$ cat src/rtl/mem_stage_pkg.sv
// mem_stage_pkg: shared definitions for the memory stage.
//   REG_BUS / ADDR_W     : data and address widths (64 bits)
//   BE_*                 : unshifted byte_enable patterns for byte/half/word/double
//   mem_state_e          : memory-stage FSM encodings
//   misaligned()         : true when an offset is not a multiple of the access size
package mem_stage_pkg;

    localparam int REG_BUS = 64;
    localparam int ADDR_W  = 64;

    localparam logic [7:0] BE_B = 8'h01;
    localparam logic [7:0] BE_H = 8'h03;
    localparam logic [7:0] BE_W = 8'h0F;
    localparam logic [7:0] BE_D = 8'hFF;

    typedef enum logic [1:0] {
        ST_IDLE = 2'd0,
        ST_REQ  = 2'd1,
        ST_RESP = 2'd2
    } mem_state_e;

    function automatic logic misaligned(input logic [2:0] off, input logic [7:0] be);
        logic bad;
        case (be)
            BE_H:    bad = off[0];
            BE_W:    bad = |off[1:0];
            BE_D:    bad = |off;
            default: bad = 1'b0;
        endcase
        return bad;
    endfunction

endpackage

$ cat src/rtl/mem_stage_align.sv
// mem_align: combinational load-data formatter.
//   rdata       : raw 64-bit doubleword from the data bus
//   offset      : byte offset of the access within the doubleword
//   byte_enable : unshifted access mask (selects 8/16/32/64-bit width)
//   ext_un      : 1 = zero-extend, 0 = sign-extend from the top byte of the width
//   data_out    : right-justified, extended load result
module mem_align
    import mem_stage_pkg::*;
(
    input  logic [REG_BUS-1:0] rdata,
    input  logic [2:0]         offset,
    input  logic [7:0]         byte_enable,
    input  logic               ext_un,
    output logic [REG_BUS-1:0] data_out
);

    logic [REG_BUS-1:0] shifted;

    // Lanes above the doubleword shift in as zero, which is what truncates
    // an access that runs past the 8-byte boundary.
    assign shifted = rdata >> {offset, 3'b000};

    always_comb begin
        data_out = shifted;
        case (byte_enable)
            BE_B: data_out = ext_un ? {56'd0, shifted[7:0]}
                                    : {{56{shifted[7]}}, shifted[7:0]};
            BE_H: data_out = ext_un ? {48'd0, shifted[15:0]}
                                    : {{48{shifted[15]}}, shifted[15:0]};
            BE_W: data_out = ext_un ? {32'd0, shifted[31:0]}
                                    : {{32{shifted[31]}}, shifted[31:0]};
            default: data_out = shifted;
        endcase
    end

endmodule

$ cat src/rtl/mem_stage.sv
// mem_stage: load/store stage between EX and WB with a valid/ready data bus.
//   clk, rst (sync, active-high)
//   EX side   : ex_valid/ex_ready, mem_r_ena, mem_w_ena, mem_ext_un, mem_to_reg,
//               byte_enable, addr, store_data, rd_w_addr, rd_w_ena
//   data bus  : dbus_valid/dbus_ready, dbus_we, dbus_addr, dbus_wstrb, dbus_wdata,
//               dbus_rvalid, dbus_rdata
//   WB side   : wb_valid (1-cycle pulse), wb_rd_ena, wb_rd_addr, wb_data
//   Optional  : MEM_MISALIGN_CHECK_EN adds output misalign and suppresses
//               bus requests for misaligned accesses.
//
// state   | meaning
// IDLE    | ready for a new op; non-memory ops complete from here
// REQ     | bus request outstanding, payload held until dbus_ready
// RESP    | load issued, waiting for dbus_rvalid
module mem_stage
    import mem_stage_pkg::*;
(
    input  logic               clk,
    input  logic               rst,
    input  logic               ex_valid,
    output logic               ex_ready,
    input  logic               mem_r_ena,
    input  logic               mem_w_ena,
    input  logic               mem_ext_un,
    input  logic               mem_to_reg,
    input  logic [7:0]         byte_enable,
    input  logic [ADDR_W-1:0]  addr,
    input  logic [REG_BUS-1:0] store_data,
    input  logic [4:0]         rd_w_addr,
    input  logic               rd_w_ena,
    output logic               dbus_valid,
    input  logic               dbus_ready,
    output logic               dbus_we,
    output logic [ADDR_W-1:0]  dbus_addr,
    output logic [7:0]         dbus_wstrb,
    output logic [REG_BUS-1:0] dbus_wdata,
    input  logic               dbus_rvalid,
    input  logic [REG_BUS-1:0] dbus_rdata,
`ifdef MEM_MISALIGN_CHECK_EN
    output logic               misalign,
`endif
    output logic               wb_valid,
    output logic               wb_rd_ena,
    output logic [4:0]         wb_rd_addr,
    output logic [REG_BUS-1:0] wb_data
);

    mem_state_e state_q, state_d;

    logic [2:0]         off_q, off_d;
    logic [7:0]         be_q, be_d;
    logic               ext_un_q, ext_un_d;
    logic               is_store_q, is_store_d;
    logic               rd_w_ena_q, rd_w_ena_d;
    logic [4:0]         rd_w_addr_q, rd_w_addr_d;

    logic               dbus_valid_q, dbus_valid_d;
    logic               dbus_we_q, dbus_we_d;
    logic [ADDR_W-1:0]  dbus_addr_q, dbus_addr_d;
    logic [7:0]         dbus_wstrb_q, dbus_wstrb_d;
    logic [REG_BUS-1:0] dbus_wdata_q, dbus_wdata_d;

    logic               wb_valid_q, wb_valid_d;
    logic               wb_rd_ena_q, wb_rd_ena_d;
    logic [4:0]         wb_rd_addr_q, wb_rd_addr_d;
    logic [REG_BUS-1:0] wb_data_q, wb_data_d;

`ifdef MEM_MISALIGN_CHECK_EN
    logic               misalign_q, misalign_d;
`endif

    logic               accept;
    logic               is_mem;
    logic               bad_align;
    logic [7:0]         wstrb_shift;
    logic [REG_BUS-1:0] wdata_shift;
    logic [REG_BUS-1:0] load_data;
    logic               unused_mem_to_reg;

    // Load writeback is governed by rd_w_ena; mem_to_reg carries no extra information here.
    assign unused_mem_to_reg = mem_to_reg;

    assign ex_ready = (state_q == ST_IDLE) && !rst;
    assign accept   = ex_valid && ex_ready;
    assign is_mem   = (mem_r_ena || mem_w_ena) && (byte_enable != 8'd0);

`ifdef MEM_MISALIGN_CHECK_EN
    assign bad_align = misaligned(addr[2:0], byte_enable);
`else
    assign bad_align = 1'b0;
`endif

    // 8-bit and 64-bit result widths drop lanes shifted past the doubleword.
    assign wstrb_shift = byte_enable << addr[2:0];
    assign wdata_shift = store_data << {addr[2:0], 3'b000};

    mem_align u_mem_align (
        .rdata       (dbus_rdata),
        .offset      (off_q),
        .byte_enable (be_q),
        .ext_un      (ext_un_q),
        .data_out    (load_data)
    );

    always_ff @(posedge clk) begin
        if (rst) begin
            state_q      <= ST_IDLE;
            off_q        <= '0;
            be_q         <= '0;
            ext_un_q     <= 1'b0;
            is_store_q   <= 1'b0;
            rd_w_ena_q   <= 1'b0;
            rd_w_addr_q  <= '0;
            dbus_valid_q <= 1'b0;
            dbus_we_q    <= 1'b0;
            dbus_addr_q  <= '0;
            dbus_wstrb_q <= '0;
            dbus_wdata_q <= '0;
            wb_valid_q   <= 1'b0;
            wb_rd_ena_q  <= 1'b0;
            wb_rd_addr_q <= '0;
            wb_data_q    <= '0;
`ifdef MEM_MISALIGN_CHECK_EN
            misalign_q   <= 1'b0;
`endif
        end else begin
            state_q      <= state_d;
            off_q        <= off_d;
            be_q         <= be_d;
            ext_un_q     <= ext_un_d;
            is_store_q   <= is_store_d;
            rd_w_ena_q   <= rd_w_ena_d;
            rd_w_addr_q  <= rd_w_addr_d;
            dbus_valid_q <= dbus_valid_d;
            dbus_we_q    <= dbus_we_d;
            dbus_addr_q  <= dbus_addr_d;
            dbus_wstrb_q <= dbus_wstrb_d;
            dbus_wdata_q <= dbus_wdata_d;
            wb_valid_q   <= wb_valid_d;
            wb_rd_ena_q  <= wb_rd_ena_d;
            wb_rd_addr_q <= wb_rd_addr_d;
            wb_data_q    <= wb_data_d;
`ifdef MEM_MISALIGN_CHECK_EN
            misalign_q   <= misalign_d;
`endif
        end
    end

    always_comb begin
        state_d = state_q;
        case (state_q)
            ST_IDLE: if (accept && is_mem && !bad_align) state_d = ST_REQ;
            ST_REQ:  if (dbus_ready) state_d = is_store_q ? ST_IDLE : ST_RESP;
            ST_RESP: if (dbus_rvalid) state_d = ST_IDLE;
            default: state_d = ST_IDLE;
        endcase
    end

    always_comb begin
        off_d        = off_q;
        be_d         = be_q;
        ext_un_d     = ext_un_q;
        is_store_d   = is_store_q;
        rd_w_ena_d   = rd_w_ena_q;
        rd_w_addr_d  = rd_w_addr_q;
        dbus_valid_d = dbus_valid_q;
        dbus_we_d    = dbus_we_q;
        dbus_addr_d  = dbus_addr_q;
        dbus_wstrb_d = dbus_wstrb_q;
        dbus_wdata_d = dbus_wdata_q;
        wb_valid_d   = 1'b0;
        wb_rd_ena_d  = wb_rd_ena_q;
        wb_rd_addr_d = wb_rd_addr_q;
        wb_data_d    = wb_data_q;
`ifdef MEM_MISALIGN_CHECK_EN
        misalign_d   = 1'b0;
`endif
        case (state_q)
            ST_IDLE: begin
                if (accept) begin
                    off_d       = addr[2:0];
                    be_d        = byte_enable;
                    ext_un_d    = mem_ext_un;
                    is_store_d  = mem_w_ena;
                    rd_w_ena_d  = rd_w_ena;
                    rd_w_addr_d = rd_w_addr;
                    if (!is_mem) begin
                        wb_valid_d   = 1'b1;
                        wb_rd_ena_d  = rd_w_ena;
                        wb_rd_addr_d = rd_w_addr;
                        wb_data_d    = addr;
                    end else if (bad_align) begin
                        wb_valid_d   = 1'b1;
                        wb_rd_ena_d  = 1'b0;
                        wb_rd_addr_d = rd_w_addr;
`ifdef MEM_MISALIGN_CHECK_EN
                        misalign_d   = 1'b1;
`endif
                    end else begin
                        dbus_valid_d = 1'b1;
                        dbus_we_d    = mem_w_ena;
                        dbus_addr_d  = {addr[ADDR_W-1:3], 3'b000};
                        dbus_wstrb_d = wstrb_shift;
                        dbus_wdata_d = wdata_shift;
                    end
                end
            end
            ST_REQ: begin
                if (dbus_ready) begin
                    dbus_valid_d = 1'b0;
                    if (is_store_q) begin
                        wb_valid_d   = 1'b1;
                        wb_rd_ena_d  = 1'b0;
                        wb_rd_addr_d = rd_w_addr_q;
                    end
                end
            end
            ST_RESP: begin
                if (dbus_rvalid) begin
                    wb_valid_d   = 1'b1;
                    wb_rd_ena_d  = rd_w_ena_q;
                    wb_rd_addr_d = rd_w_addr_q;
                    wb_data_d    = load_data;
                end
            end
            default: ;
        endcase
    end

    assign dbus_valid = dbus_valid_q;
    assign dbus_we    = dbus_we_q;
    assign dbus_addr  = dbus_addr_q;
    assign dbus_wstrb = dbus_wstrb_q;
    assign dbus_wdata = dbus_wdata_q;
    assign wb_valid   = wb_valid_q;
    assign wb_rd_ena  = wb_rd_ena_q;
    assign wb_rd_addr = wb_rd_addr_q;
    assign wb_data    = wb_data_q;
`ifdef MEM_MISALIGN_CHECK_EN
    assign misalign   = misalign_q;
`endif

endmodule

$ cat config.mk
export PLATFORM = ihp-sg13g2
export DESIGN_NAME = mem_stage
export DESIGN_NICKNAME = d
export VERILOG_FILES = /design/src/rtl/mem_stage_pkg.sv /design/src/rtl/mem_stage_align.sv /design/src/rtl/mem_stage.sv
export SDC_FILE = /design/constraint.sdc
export NUM_CORES = 1
export LEC_CHECK = 0
export ABC_AREA = 1
export BUFFER_PORTS_ARGS = -buffer_cell sg13g2_buf_4
export CAP_MARGIN = 20
export CELL_PAD_IN_SITES_DETAIL_PLACEMENT = 1
export CELL_PAD_IN_SITES_GLOBAL_PLACEMENT = 1
export CORE_AREA = 22 22 322 325
export CTS_CLUSTER_DIAMETER = 200
export DETAILED_ROUTE_END_ITERATION = 10
export DIE_AREA = 0 0 344 347
export GPL_ROUTABILITY_DRIVEN = 0
export HOLD_SLACK_MARGIN = 0.05
export PLACE_DENSITY_LB_ADDON = 0.05
export SLEW_MARGIN = 20
export SYNTH_ARGS = -nofsm -noshare
export SYNTH_HDL_FRONTEND = slang
export SYNTH_HIERARCHICAL = 1
export SYNTH_SLANG_ARGS = --single-unit
$ cat constraint.sdc
create_clock -name clk -period 2.9 [get_ports clk]
set_input_delay 0.725 -clock clk [delete_from_list [all_inputs] [get_ports clk]]
set_output_delay 0.725 -clock clk [all_outputs]
set_load 0.005 [all_outputs]
# After elaboration in Yosys (flattened, before gate mapping)
# Cells that the tools add are included.
[totals]
register_bits = 227
input_bits = 215
wordCells = 83
out_inout_bits = 210
[classes]
eq_ne = 12
n_mux = 35
reduce_logical = 17
shift = 3
[op_table]
columns = ["op", "count"]
rows = [
  ["$mux W64", 6],
  ["$pmux W64 S3", 1],
  ["$pmux W64 S2", 1],
  ["$shl A64 B6 Y64", 1],
  ["$shr A64 B6 Y64", 1],
  ["$mux W5", 5],
  ["$pmux W5 S3", 1],
  ["$mux W1", 13],
  ["$ne A2 B2 Y1 const B", 6],
  ["$eq A8 B1 Y1 const B", 1],
  ["$eq A8 B2 Y1 const B", 1],
  ["$eq A8 B4 Y1 const B", 1],
  ["$mux W2", 4],
  ["$reduce_and A4 Y1", 2],
  ["$reduce_bool A8 Y1", 1],
  ["$shl A8 B3 Y8", 1],
  ["$pmux W1 S3", 2],
  ["$pmux W2 S3", 1],
  ["$reduce_and A3 Y1", 2],
  ["$reduce_and A6 Y1", 1],
  ["$logic_and A1 B1 Y1", 4],
  ["$reduce_bool A2 Y1", 2],
  ["$reduce_bool A3 Y1", 1],
  ["$eq A2 B1 Y1 const B", 1],
  ["other kinds (7)", 7],
]

# Longest topological paths before layout
# Gate-level depths: netlist of run 1.
[depth]
depth_word = 6
mapped_depth = 14
ltp_nobuf = 11

# Modules after synthesis
# The synthesis of run 1 kept the hierarchy.
[modules_own_cells]
columns = ["mod", "n_inst", "seq_area_each_um2", "area_per_inst_um2", "cells_each"]
rows = [
  ["mem_stage", 1, 11120.5, 22503.7, 1539],
  ["mem_align", 1, 0.0, 4283.8, 489],
]

# Worst setup path after synthesis of run 1
# OpenSTA, ideal clock, no wires.
[synth_path]
path_type = "input to register"
startpoint = "input port dbus_rdata[63]"
endpoint = "register wb_data_q[25] (netlist: wb_data[25])"
path_stages = 11
setup_ns = 0.121
t_arrival_ns = 1.518
path_slack_ns = 1.260
required_ns = 2.779
n_path_buf = 2
cell_sequence = "inv_1 > o21ai_1 > nand3_1 > a21oi_1 > nor2_2 > buf_8 > buf_8 > o21ai_1 > a21oi_1 > nand2_1 > nor2b_1"
[synth_between]
elab_chain_len = 5
elab_cells_between_ends = 6
classes_between = "shift: 1; mux: 5"
[synth_rtl]
columns = ["element", "line_no", "source"]
rows = [
  ["from (decl)", "mem_stage.sv:38", "input logic [REG_BUS-1:0] dbus_rdata,"],
  ["$shr A64 B6 Y64 (*)", "mem_stage_align.sv:21", "assign shifted = rdata >> {offset, 3'b000};"],
  ["$mux W64 (on tied branches)", "mem_stage_align.sv:28, mem_stage_align.sv:26", ""],
  ["$pmux W64 S3 (*)", "mem_stage_align.sv:25", "case (byte_enable)"],
  ["net load_data[25]", "mem_stage.sv:77", "logic [REG_BUS-1:0] load_data;"],
  ["$mux W64 (*)", "mem_stage.sv:219", "if (dbus_rvalid) begin"],
  ["$pmux W64 S2 (*)", "mem_stage.sv:178", "case (state_q)"],
  ["to (signal assigned)", "mem_stage.sv:142", "wb_data_q <= wb_data_d;"],
  ["to (decl)", "mem_stage.sv:66", "logic [REG_BUS-1:0] wb_data_q, wb_data_d;"],
]
# The timed path passes the listed nets; every way through them passes the cells marked *. The select of a mux whose other input is x is not followed.
# A chain may end at the register's enable or synchronous reset.

# Worst setup path in the final report of run 1
[layout_path]
startpoint = "register off_q[0]"
endpoint = "register wb_data_q[14] (netlist: wb_data[14])"
[layout_between]
elab_chain_len = 5
elab_cells_between_ends = 7
classes_between = "shift: 1; mux: 6"
[layout_rtl]
columns = ["element", "line_no", "source"]
rows = [
  ["from (decl)", "mem_stage.sv:50", "logic [2:0] off_q, off_d;"],
  ["from (signal assigned)", "mem_stage.sv:108", "off_q <= '0;"],
  ["from (signal assigned)", "mem_stage.sv:128", "off_q <= off_d;"],
  ["$shr A64 B6 Y64 (*)", "mem_stage_align.sv:21", ""],
  ["$mux W64 (on tied branches)", "mem_stage_align.sv:30, mem_stage_align.sv:26, mem_stage_align.sv:28", ""],
  ["$pmux W64 S3 (*)", "mem_stage_align.sv:25", ""],
  ["net load_data[14]", "mem_stage.sv:77", ""],
  ["$mux W64 (*)", "mem_stage.sv:219", ""],
  ["$pmux W64 S2 (*)", "mem_stage.sv:178", ""],
]
# Marked as above.

==> out/qor.yml, run 1 <==
status:
  outcome: "complete, no violations"
hold_path:
  min_from: "rd_w_addr_q[2]$_SDFFE_PP0P_"
  hold_path_class: "register to register"
  hold_depth: 2
  hold_end: "rd_w_addr_q[2]$_SDFFE_PP0P_"
worst_setup_path:
  path_cells: "buf_1 -> buf_1 -> buf_1 -> buf_1 -> buf_1 -> nor2_1 -> nor3_1 -> a21oi_1 -> o21ai_1 -> nand2_1 -> nand2_1 -> a21oi_1 -> nand2_1 -> nor2b_1"
  rrSetupSlack_ns: 0.71
  worstPathArrival_ns: 2.35
  crit_top_cell: "buf_1"
  ff2ff_path_depth: 14
  cp_num_buf_inv: 5
  cp_max_fo: 8
  worstPathRequired_ns: 3.05
  critPathKind: "register to register"
  crit_path_start_kind: "register"
  slowest_delay_ns: 0.23
  critPathTopFamily: "buffers and inverters"
  slowest_stage: "buf_1"
  r2r-start: "off_q[0]$_SDFFE_PP0P_"
  r2r-end: "wb_data[14]$_SDFFE_PP0P_"
  critPathCaptureType: "register"
clock_tree:
  path_clk_slew_ns: 0.03
  cts_setup_buffers: 0
  cts_hold_buf: 0
  clk_latency_ns: 0.28
  cts_inserted_buffers: 38
  cts_root_buf: "buf_16"
  h-tree-depth: 3
  cts_resized: 0
  cts.sinks: 227
  cts_tree: "built"
  cts_buffer_depth: 3
pwr:
  p_leak_nw: 3290
  pwr_density_cell_nw_per_um2: 249
  peakVddDrop_v: 0.00730
  power.total_mw: 9.03
sta:
  finalSetupViolCount: 0
  setup_tns_ns: 0
  period_needed_ns: 2.19
  hold_viol: 0
  finalWorstSetupSlack_ns: 0.707
  finClkSkew_ns: 0.0135
  tightest_slew_ns: 0.487
  fin_crit_sh_pct: 75.6
  clock.fmax_mhz: 456
  maxSlewHeadroom_pct: 80.6
  drv_fanout: 0
  drv_slew: 0
  rsz0062_at_grt: "false"
grt:
  grt_max_degree: 9
  track_usage_pct: 9.90
  grt_overflow: 0
  antenna_found_initial: 0
  grt_pass1_vias: 16900
  grt_pass1_wl_mm: 132
floorplan:
  placementRows: 79
  fp.dieW_microns: 344
  taps: 0
  core_area_sq_um: 89400
  start_util_pct: 29.9
  design.die.area_sq_um: 119000
  dieHeight_microns: 347
  io_pins: 425
synthesis:
  synth_flop_cell: "dfrbpq_1"
  synth.distinct_cells: 30
  ys_seq_elements: 227
  yosysMostFrequentCell: "o21ai_1"
  syn_inst: 2028
  syn_avg_cell_area_sq_um: 13.2
  synthTopCellsByCount: "356 x o21ai_1, 319 x nand2_1, 295 x a21oi_1, 227 x dfrbpq_1, 180 x nor2_1"
  yosys-top-cells-area: "dfrbpq_1 42%, o21ai_1 12%, a21oi_1 10%"
  ys_seq_area_share_pct: 41.5
  synth_top_area_cell: "dfrbpq_1"
  netlist.area_leader.share_pct: 41.5
  ys_warn_count: 4
  netlist_area_sq_um: 26800
drt:
  wl_mm: 92.0
  via_count: 15700
  drt_pass1_iterations: 4
  drc: 0
  wl_per_cell_microns: 32.8
  ant_nets: 0
  routed_via_density: 5.61
  drt_iter0_markers: 715
place:
  hpwl_mm: 78.7
  dpl_worst_slack_ns: 0.484
  io_buffers: 420
  place_inst: 2759
finish:
  areaGrowthSynthToFinish_pct: 35.1
  utilization_pct: 40.5
  final_nets: 3014
  antenna_cells: 0
  finalNonFillerCells: 2801
  multiInputGateArea_sq_um: 12600
  seqCellArea_sq_um: 11100
  final_layout_size_suffix_gt1_share_pct: 17.5
  final.fill_count: 6615
flow_run:
  drv_cap: 0
==> worst min-delay path: cells and delay by family (launching register included) <==
family	cells	cell delay [ns]
AO/OA/AOI/OAI	1	0.05
flip-flops	1	0.17
buffers and inverters	1	0.04
==> state kept, by name, summed over array words and instances (netlist names), 2 cells and up <==
register and flops:
be_q 8, dbus_addr 61, dbus_wdata 64, dbus_wstrb 8
off_q 3, rd_w_addr_q 5, state_q 2, wb_data 64
wb_rd_addr 5
==> worst max path at each step <==
| stage | cells after the start | endpoint | from |
|---|---|---|---|
| floorplan | 11 | wb_data[25]$_SDFFE_PP0P_ | dbus_rdata[63] |
| global placement | 12 | wb_rd_addr[0]$_SDFFE_PP0P_ | byte_enable[2] |
| detailed placement | 12 | wb_rd_addr[3]$_SDFFE_PP0P_ | byte_enable[3] |
| CTS | 14 | wb_data[41]$_SDFFE_PP0P_ | off_q[0]$_SDFFE_PP0P_ |
| global route | 14 | wb_data[41]$_SDFFE_PP0P_ | off_q[0]$_SDFFE_PP0P_ |
| finish | 14 | wb_data[14]$_SDFFE_PP0P_ | off_q[0]$_SDFFE_PP0P_ |
==> final cells by class <==
cell class | instances | area share, %
multi-input combinational | 1472 | 34.8
sequential | 227 | 30.7
timing repair buffer | 688 | 22.4
clock buffer | 42 | 5.26
tie | 230 | 4.61
inverter | 142 | 2.20
==> kinds of logic (layout without fill, tap and decap cells) <==
kind of cell / after synthesis / count (layout) / synth area share (%)
AOI/OAI and AO/OA: 660 / 660 / 22.4
buffers and inverters: 327 / 872 / 11.3
DFF: 227 / 227 / 41.5
muxes: 12 / 12 / 0.813
other: 2 / 230 / 0.0542
and+or+nand+nor: 800 / 800 / 23.9
==> cell usage in the layout, fill, tap and decap left out <==
master      n
mux2_1     12
nor3_1     21
nor2b_1    75
a21o_1      2
buf_1     255
nand2_1   319
inv_2       3
nor2_2      4
nor3_2      1
nor2_1    180
or2_1       1
buf_16     42
nand2_2     3
and3_1      3
buf_4     423
tielo       3
buf_8       1
a21oi_1   295
dfrbpq_1  227
nand3b_1    1
tiehi     227
buf_2       9
o21ai_1   356
a22oi_1     7
inv_1     136
nand3_1   132
inv_4       3
nand4_1     2
and2_1     12
nand2b_1   46
==> per-stage QoR <==
step,cell area (sq um),hold slack [ns]
6_report,36200,0.289
5_1_grt,36200,0.315
4_1_cts,36200,0.293
3_5_place_dp,34300,0.285
3_3_place_gp,34300,0.283
2_1_floorplan,28400,0.269
==> per-layer routing <==
layer	global-route usage (%)	vias up	wire, microns
Metal5	0	-	0
Metal4	0.0282	0	1450
Metal3	15.5	218	39700
Metal2	24.9	7304	50800
Metal1	-	8197	-
==> report_power, final <==
group | internal [mW] | switching, mW
sequential | 4.45 | 0.0698
combinational | 0.565 | 0.760
clock | 2.11 | 1.07
Note: power is estimated with default switching activity, not from simulation.
==> run 2: changes to the inputs <==
clock period = 1.8 ns   (was 2.9 ns; I/O delays follow)
==> out/qor.yml, run 2 (synthesis results as in run 1) <==
place:
  place_inst: 2824
  hpwl_mm: 79.4
  io_buffers: 420
floorplan:
  taps: 0
  design.die.area_sq_um: 119000
  dieHeight_microns: 347
  start_util_pct: 29.9
  io_pins: 425
  placementRows: 79
  core_area_sq_um: 89400
  fp.dieW_microns: 344
sta:
  finClkSkew_ns: 0.0156
  period_needed_ns: 1.64
  finalSetupViolCount: 0
  rsz0062_at_grt: "false"
  setup_tns_ns: 0
  hold_viol: 0
  maxSlewHeadroom_pct: 86.8
  clock.fmax_mhz: 609
  fin_crit_sh_pct: 91.3
  drv_fanout: 0
  tightest_slew_ns: 0.332
  drv_slew: 0
grt:
  metal4_usage_pct: 0.225
  track_usage_pct: 9.93
  grt_overflow: 0
  antenna_found_initial: 0
  grt_pass1_wl_mm: 133
  grt_most_used_layer: "Metal2"
  grt_use_metal3_pct: 15.4
  use_metal2_pct: 25.0
  grt_max_degree: 9
  grt_pass1_vias: 17100
worst_setup_path:
  worstPathRequired_ns: 1.95
  r2r-start: "off_q[0]$_SDFFE_PP0P_"
  crit_path_start_kind: "register"
  cp_max_fo: 8
  critPathCaptureType: "register"
  rrSetupSlack_ns: 0.16
  ff2ff_path_depth: 11
  crit_start: "off_q[0]$_SDFFE_PP0P_"
  worstPathArrival_ns: 1.80
  critPathKind: "register to register"
  crit_path_end: "wb_data[50]$_SDFFE_PP0P_"
  r2r-end: "wb_data[50]$_SDFFE_PP0P_"
clock_tree:
  cts_buffer_depth: 3
  clk_latency_ns: 0.28
  cts_hold_buf: 0
  cts_root_buf: "buf_16"
  cts_inserted_buffers: 38
  path_clk_slew_ns: 0.03
  h-tree-depth: 3
  cts.sinks: 227
  cts_tree: "built"
finish:
  final_nets: 3080
  finalNonFillerCells: 2867
  utilization_pct: 42.0
  layout_common_cells: "440 x buf_4, 356 x o21ai_1, 318 x nand2_1"
  antenna_cells: 0
  areaGrowthSynthToFinish_pct: 40.3
  multiInputGateArea_sq_um: 12600
  final.fill_count: 6587
  layout_commonest_cell: "buf_4"
  final_layout_size_suffix_gt1_share_pct: 20.5
  seqCellArea_sq_um: 11100
status:
  outcome: "complete, no violations"
drt:
  drt_iter0_markers: 805
  drc: 0
  wl_per_cell_microns: 32.4
  ant_nets: 0
  wl_mm: 92.8
  routed_via_density: 5.55
  drt_pass1_iterations: 4
  via_count: 15900
flow_run:
  drv_cap: 0
pwr:
  power.total_mw: 14.7
  p_leak_nw: 3230
  pwr_density_cell_nw_per_um2: 391
  peakVddDrop_v: 0.0125
hold_path:
  hold_path_class: "register to register"
## run 2: cell count changes in the layout (fill, tap and decap cells not counted)
cell,delta
buf_2,+44
buf_1,-30
buf_8,+29
buf_4,+17
buf_16,+6
dfrbpq_1,-1
dfrbpq_2,+1
nand2_1,-1
nand2_2,+1
## run 2: worst max-delay path, cell delays in order (launching register included)
cell	delay, ns
dfrbpq_2	0.24
buf_4	0.16
buf_2	0.13
nor3_1	0.07
nor2_1	0.07
a21oi_1	0.07
nand2_2	0.11
buf_4	0.14
nand3_1	0.21
a21oi_1	0.16
nand2_1	0.08
nor2b_1	0.07
## run 2: repair_timing
item,in CTS,in global routing
resized for setup,0,7
setup buffers,0,1
endpoints found under the setup margin,0,40
## run 2: area by class of cell
| cell class | count | share of cell area (%) |
|---|---|---|
| Multi-Input combinational cell | 1472 | 33.6 |
| Sequential cell | 227 | 29.6 |
| Timing Repair Buffer | 754 | 25.2 |
| Clock buffer | 42 | 5.07 |
| Tie cell | 230 | 4.44 |
| Inverter | 142 | 2.11 |
## run 2: worst min path at each step
stage	startpoint	to	cells after the start
final	be_q[7]$_SDFFE_PP0P_	be_q[7]$_SDFFE_PP0P_	2
after global routing	addr[20]	dbus_addr[20]$_SDFFE_PP0P_	3
after CTS	be_q[7]$_SDFFE_PP0P_	be_q[7]$_SDFFE_PP0P_	2
after detailed placement	be_q[7]$_SDFFE_PP0P_	be_q[7]$_SDFFE_PP0P_	2
after global placement	dbus_we$_SDFFE_PP0P_	dbus_we$_SDFFE_PP0P_	2
after floorplan	rd_w_addr_q[0]$_SDFFE_PP0P_	rd_w_addr_q[0]$_SDFFE_PP0P_	2
## run 2: layer usage
| metal | share of wire, % | wire (microns) | vias up |
|---|---|---|---|
| Metal1 | - | - | 8347 |
| Metal2 | 55 | 51000 | 7356 |
| Metal3 | 43 | 39800 | 198 |
| Metal4 | 2.1 | 1940 | 2 |
| Metal5 | 0.022 | 20 | - |
## run 2: stage by stage
| step | setup WS, ns | hold slack [ns] | instance area, sq um |
|---|---|---|---|
| 2_1_floorplan | 0.435 | 0.269 | 28400 |
| 3_3_place_gp | 0.0269 | 0.278 | 35700 |
| 3_5_place_dp | -0.0192 | 0.289 | 35700 |
| 4_1_cts | 0.0101 | 0.297 | 37600 |
| 5_1_grt | 0.00255 | 0.302 | 37600 |
| 6_report | 0.157 | 0.291 | 37600 |
## run 2: power breakdown
part / internal, mW / switching, mW
clock network: 3.40 / 1.75
registers: 7.17 / 0.113
logic: 1.01 / 1.25
total: 11.6 / 3.11
==> run 3: changes to the inputs <==
CORE_AREA = 22 22 293 296   (was 22 22 322 325)
DIE_AREA = 0 0 315 318   (was 0 0 344 347)
SLEW_MARGIN = not set   (was 20)
==> out/qor.yml, run 3 (synthesis results as in run 1) <==
pwr:
  power.share.sequential_pct: 51.3
  pwr_density_cell_nw_per_um2: 383
  p_leak_nw: 2260
  clkPwrFrac_pct: 33.0
  power.share.combinational_pct: 15.7
  power_switching_mw: 3.03
  power.total_mw: 14.2
  p_int_mw: 11.2
  peakVddDrop_v: 0.00872
  switching_share_pct: 21.3
grt:
  antenna_found_initial: 0
  grt_max_degree: 9
  grt_overflow: 0
  grt_pass1_vias: 16800
  track_usage_pct: 11.7
  grt_pass1_wl_mm: 132
clock_tree:
  path_clk_slew_ns: 0.03
  cts_buffer_depth: 3
  cts_root_buf: "buf_8"
  cts.sinks: 227
  cts_tree: "built"
  cts_inserted_buffers: 38
  clk_latency_ns: 0.32
  h-tree-depth: 3
drt:
  ant_nets: 0
  wl_metal4_mm: 2.45
  via_count: 16300
  drt_pass1_iterations: 5
  drt_iter0_markers: 949
  drc: 0
  wl_mm: 91.2
  drt-metal2-wl_mm: 51.5
  metal3_wirelength_mm: 37.3
  routed_via_density: 5.72
  wl_per_cell_microns: 32.0
place:
  io_buffers: 420
  place_inst: 2809
  dpl_worst_slack_ns: -0.0504
  placed_area_sq_um: 35300
  hpwl_mm: 78.1
floorplan:
  design.die.area_sq_um: 100000
  taps: 0
  start_util_pct: 36.4
  fp.dieW_microns: 315
  placementRows: 72
  dieHeight_microns: 318
  core_area_sq_um: 73700
  io_pins: 425
worst_setup_path:
  critPathKind: "register to register"
  cp_max_fo: 8
  worstPathArrival_ns: 1.85
  worstPathRequired_ns: 1.98
  critPathCaptureType: "register"
  crit_path_start_kind: "register"
sta:
  drv_slew: 0
  finalSetupViolCount: 0
  finClkSkew_ns: 0.0200
  maxSlewHeadroom_pct: 84.5
  clock.fmax_mhz: 599
  tightest_slew_ns: 0.388
  drv_fanout: 0
  fin_crit_sh_pct: 92.7
  period_needed_ns: 1.67
  hold_viol: 0
  finalWorstSetupSlack_ns: 0.132
status:
  outcome: "complete, no violations"
finish:
  utilization_pct: 50.3
  final_area_sq_um: 37100
  layout_common_cells: "431 x buf_4, 356 x o21ai_1, 319 x nand2_1"
  finalNonFillerCells: 2853
  final_nets: 3066
  layout_commonest_cell: "buf_4"
  areaGrowthSynthToFinish_pct: 38.5
  final_layout_size_suffix_gt1_share_pct: 20.3
  antenna_cells: 0
hold_path:
  hold_path_class: "register to register"
flow_run:
  drv_cap: 0
## run 3: changes by cell type in the layout (fill, tap and decap cells not counted), sizes merged
cell  previous run  this run
buf            796       782
## run 3: power by group through the flow
| stage | clock (mW) | combinational, mW | sequential, mW |
|---|---|---|---|
| global placement | 0 | 2.18 | 7.34 |
| CTS | 4.75 | 2.23 | 7.30 |
| detailed placement | 0 | 2.22 | 7.35 |
| global route | 4.93 | 2.47 | 7.31 |
| floorplan | 0 | 1.15 | 7.30 |
| finish | 4.68 | 2.23 | 7.29 |
## run 3: metrics by stage
stage | TNS [ns] | hold slack [ns]
2_1_floorplan | 0 | 0.269
3_3_place_gp | -0.00164 | 0.279
3_5_place_dp | -0.113 | 0.284
4_1_cts | 0 | 0.270
5_1_grt | -0.0191 | 0.267
6_report | 0 | 0.293
## run 3: worst max-delay path: stages, from the launching register on
cell	delay, ns
dfrbpq_1	0.18
buf_2	0.12
buf_2	0.12
nor3_1	0.21
nor2_1	0.07
a21oi_1	0.17
nand2_2	0.10
buf_8	0.10
buf_1	0.12
nand3_1	0.09
a21oi_1	0.09
nand2_1	0.05
nor2b_1	0.11
## run 3: worst paths after layout
check / cells after the start / startpoint / end / slack [ns]
worst max-delay path: 12 / off_q[1]$_SDFFE_PP0P_ / wb_data[41]$_SDFFE_PP0P_ / 0.13
worst min-delay path: 2 / rd_w_addr_q[3]$_SDFFE_PP0P_ / rd_w_addr_q[3]$_SDFFE_PP0P_ / 0.29
worst max register to register: 12 / off_q[1]$_SDFFE_PP0P_ / wb_data[41]$_SDFFE_PP0P_ / 0.13
worst min register to register: 2 / rd_w_addr_q[3]$_SDFFE_PP0P_ / rd_w_addr_q[3]$_SDFFE_PP0P_ / 0.29
## run 3: area by class of cell
| class | instances | area [sq um] |
|---|---|---|
| clock buffers | 42 | 1710 |
| fillers | 5359 | 36600 |
| inverters | 142 | 795 |
| multi-input cells | 1472 | 12600 |
| flip-flops and latches | 227 | 11100 |
| tie cells | 230 | 1670 |
| repair buffers | 740 | 9170 |
## run 3: timing repair
action,4_1_cts,5_1_grt
resized for setup,0,7
endpoints found under the setup margin,0,45
setup buffers,0,2
hold buffers,0,0
## run 3: metal layers
metal / vias up / share of wire (%) / global-route usage [%]
Metal1: 8306 / - / -
Metal2: 7698 / 56 / 30.9
Metal4: 2 / 2.7 / 0.152
Metal5: - / 0.0011 / 0
Metal3: 324 / 41 / 16.9
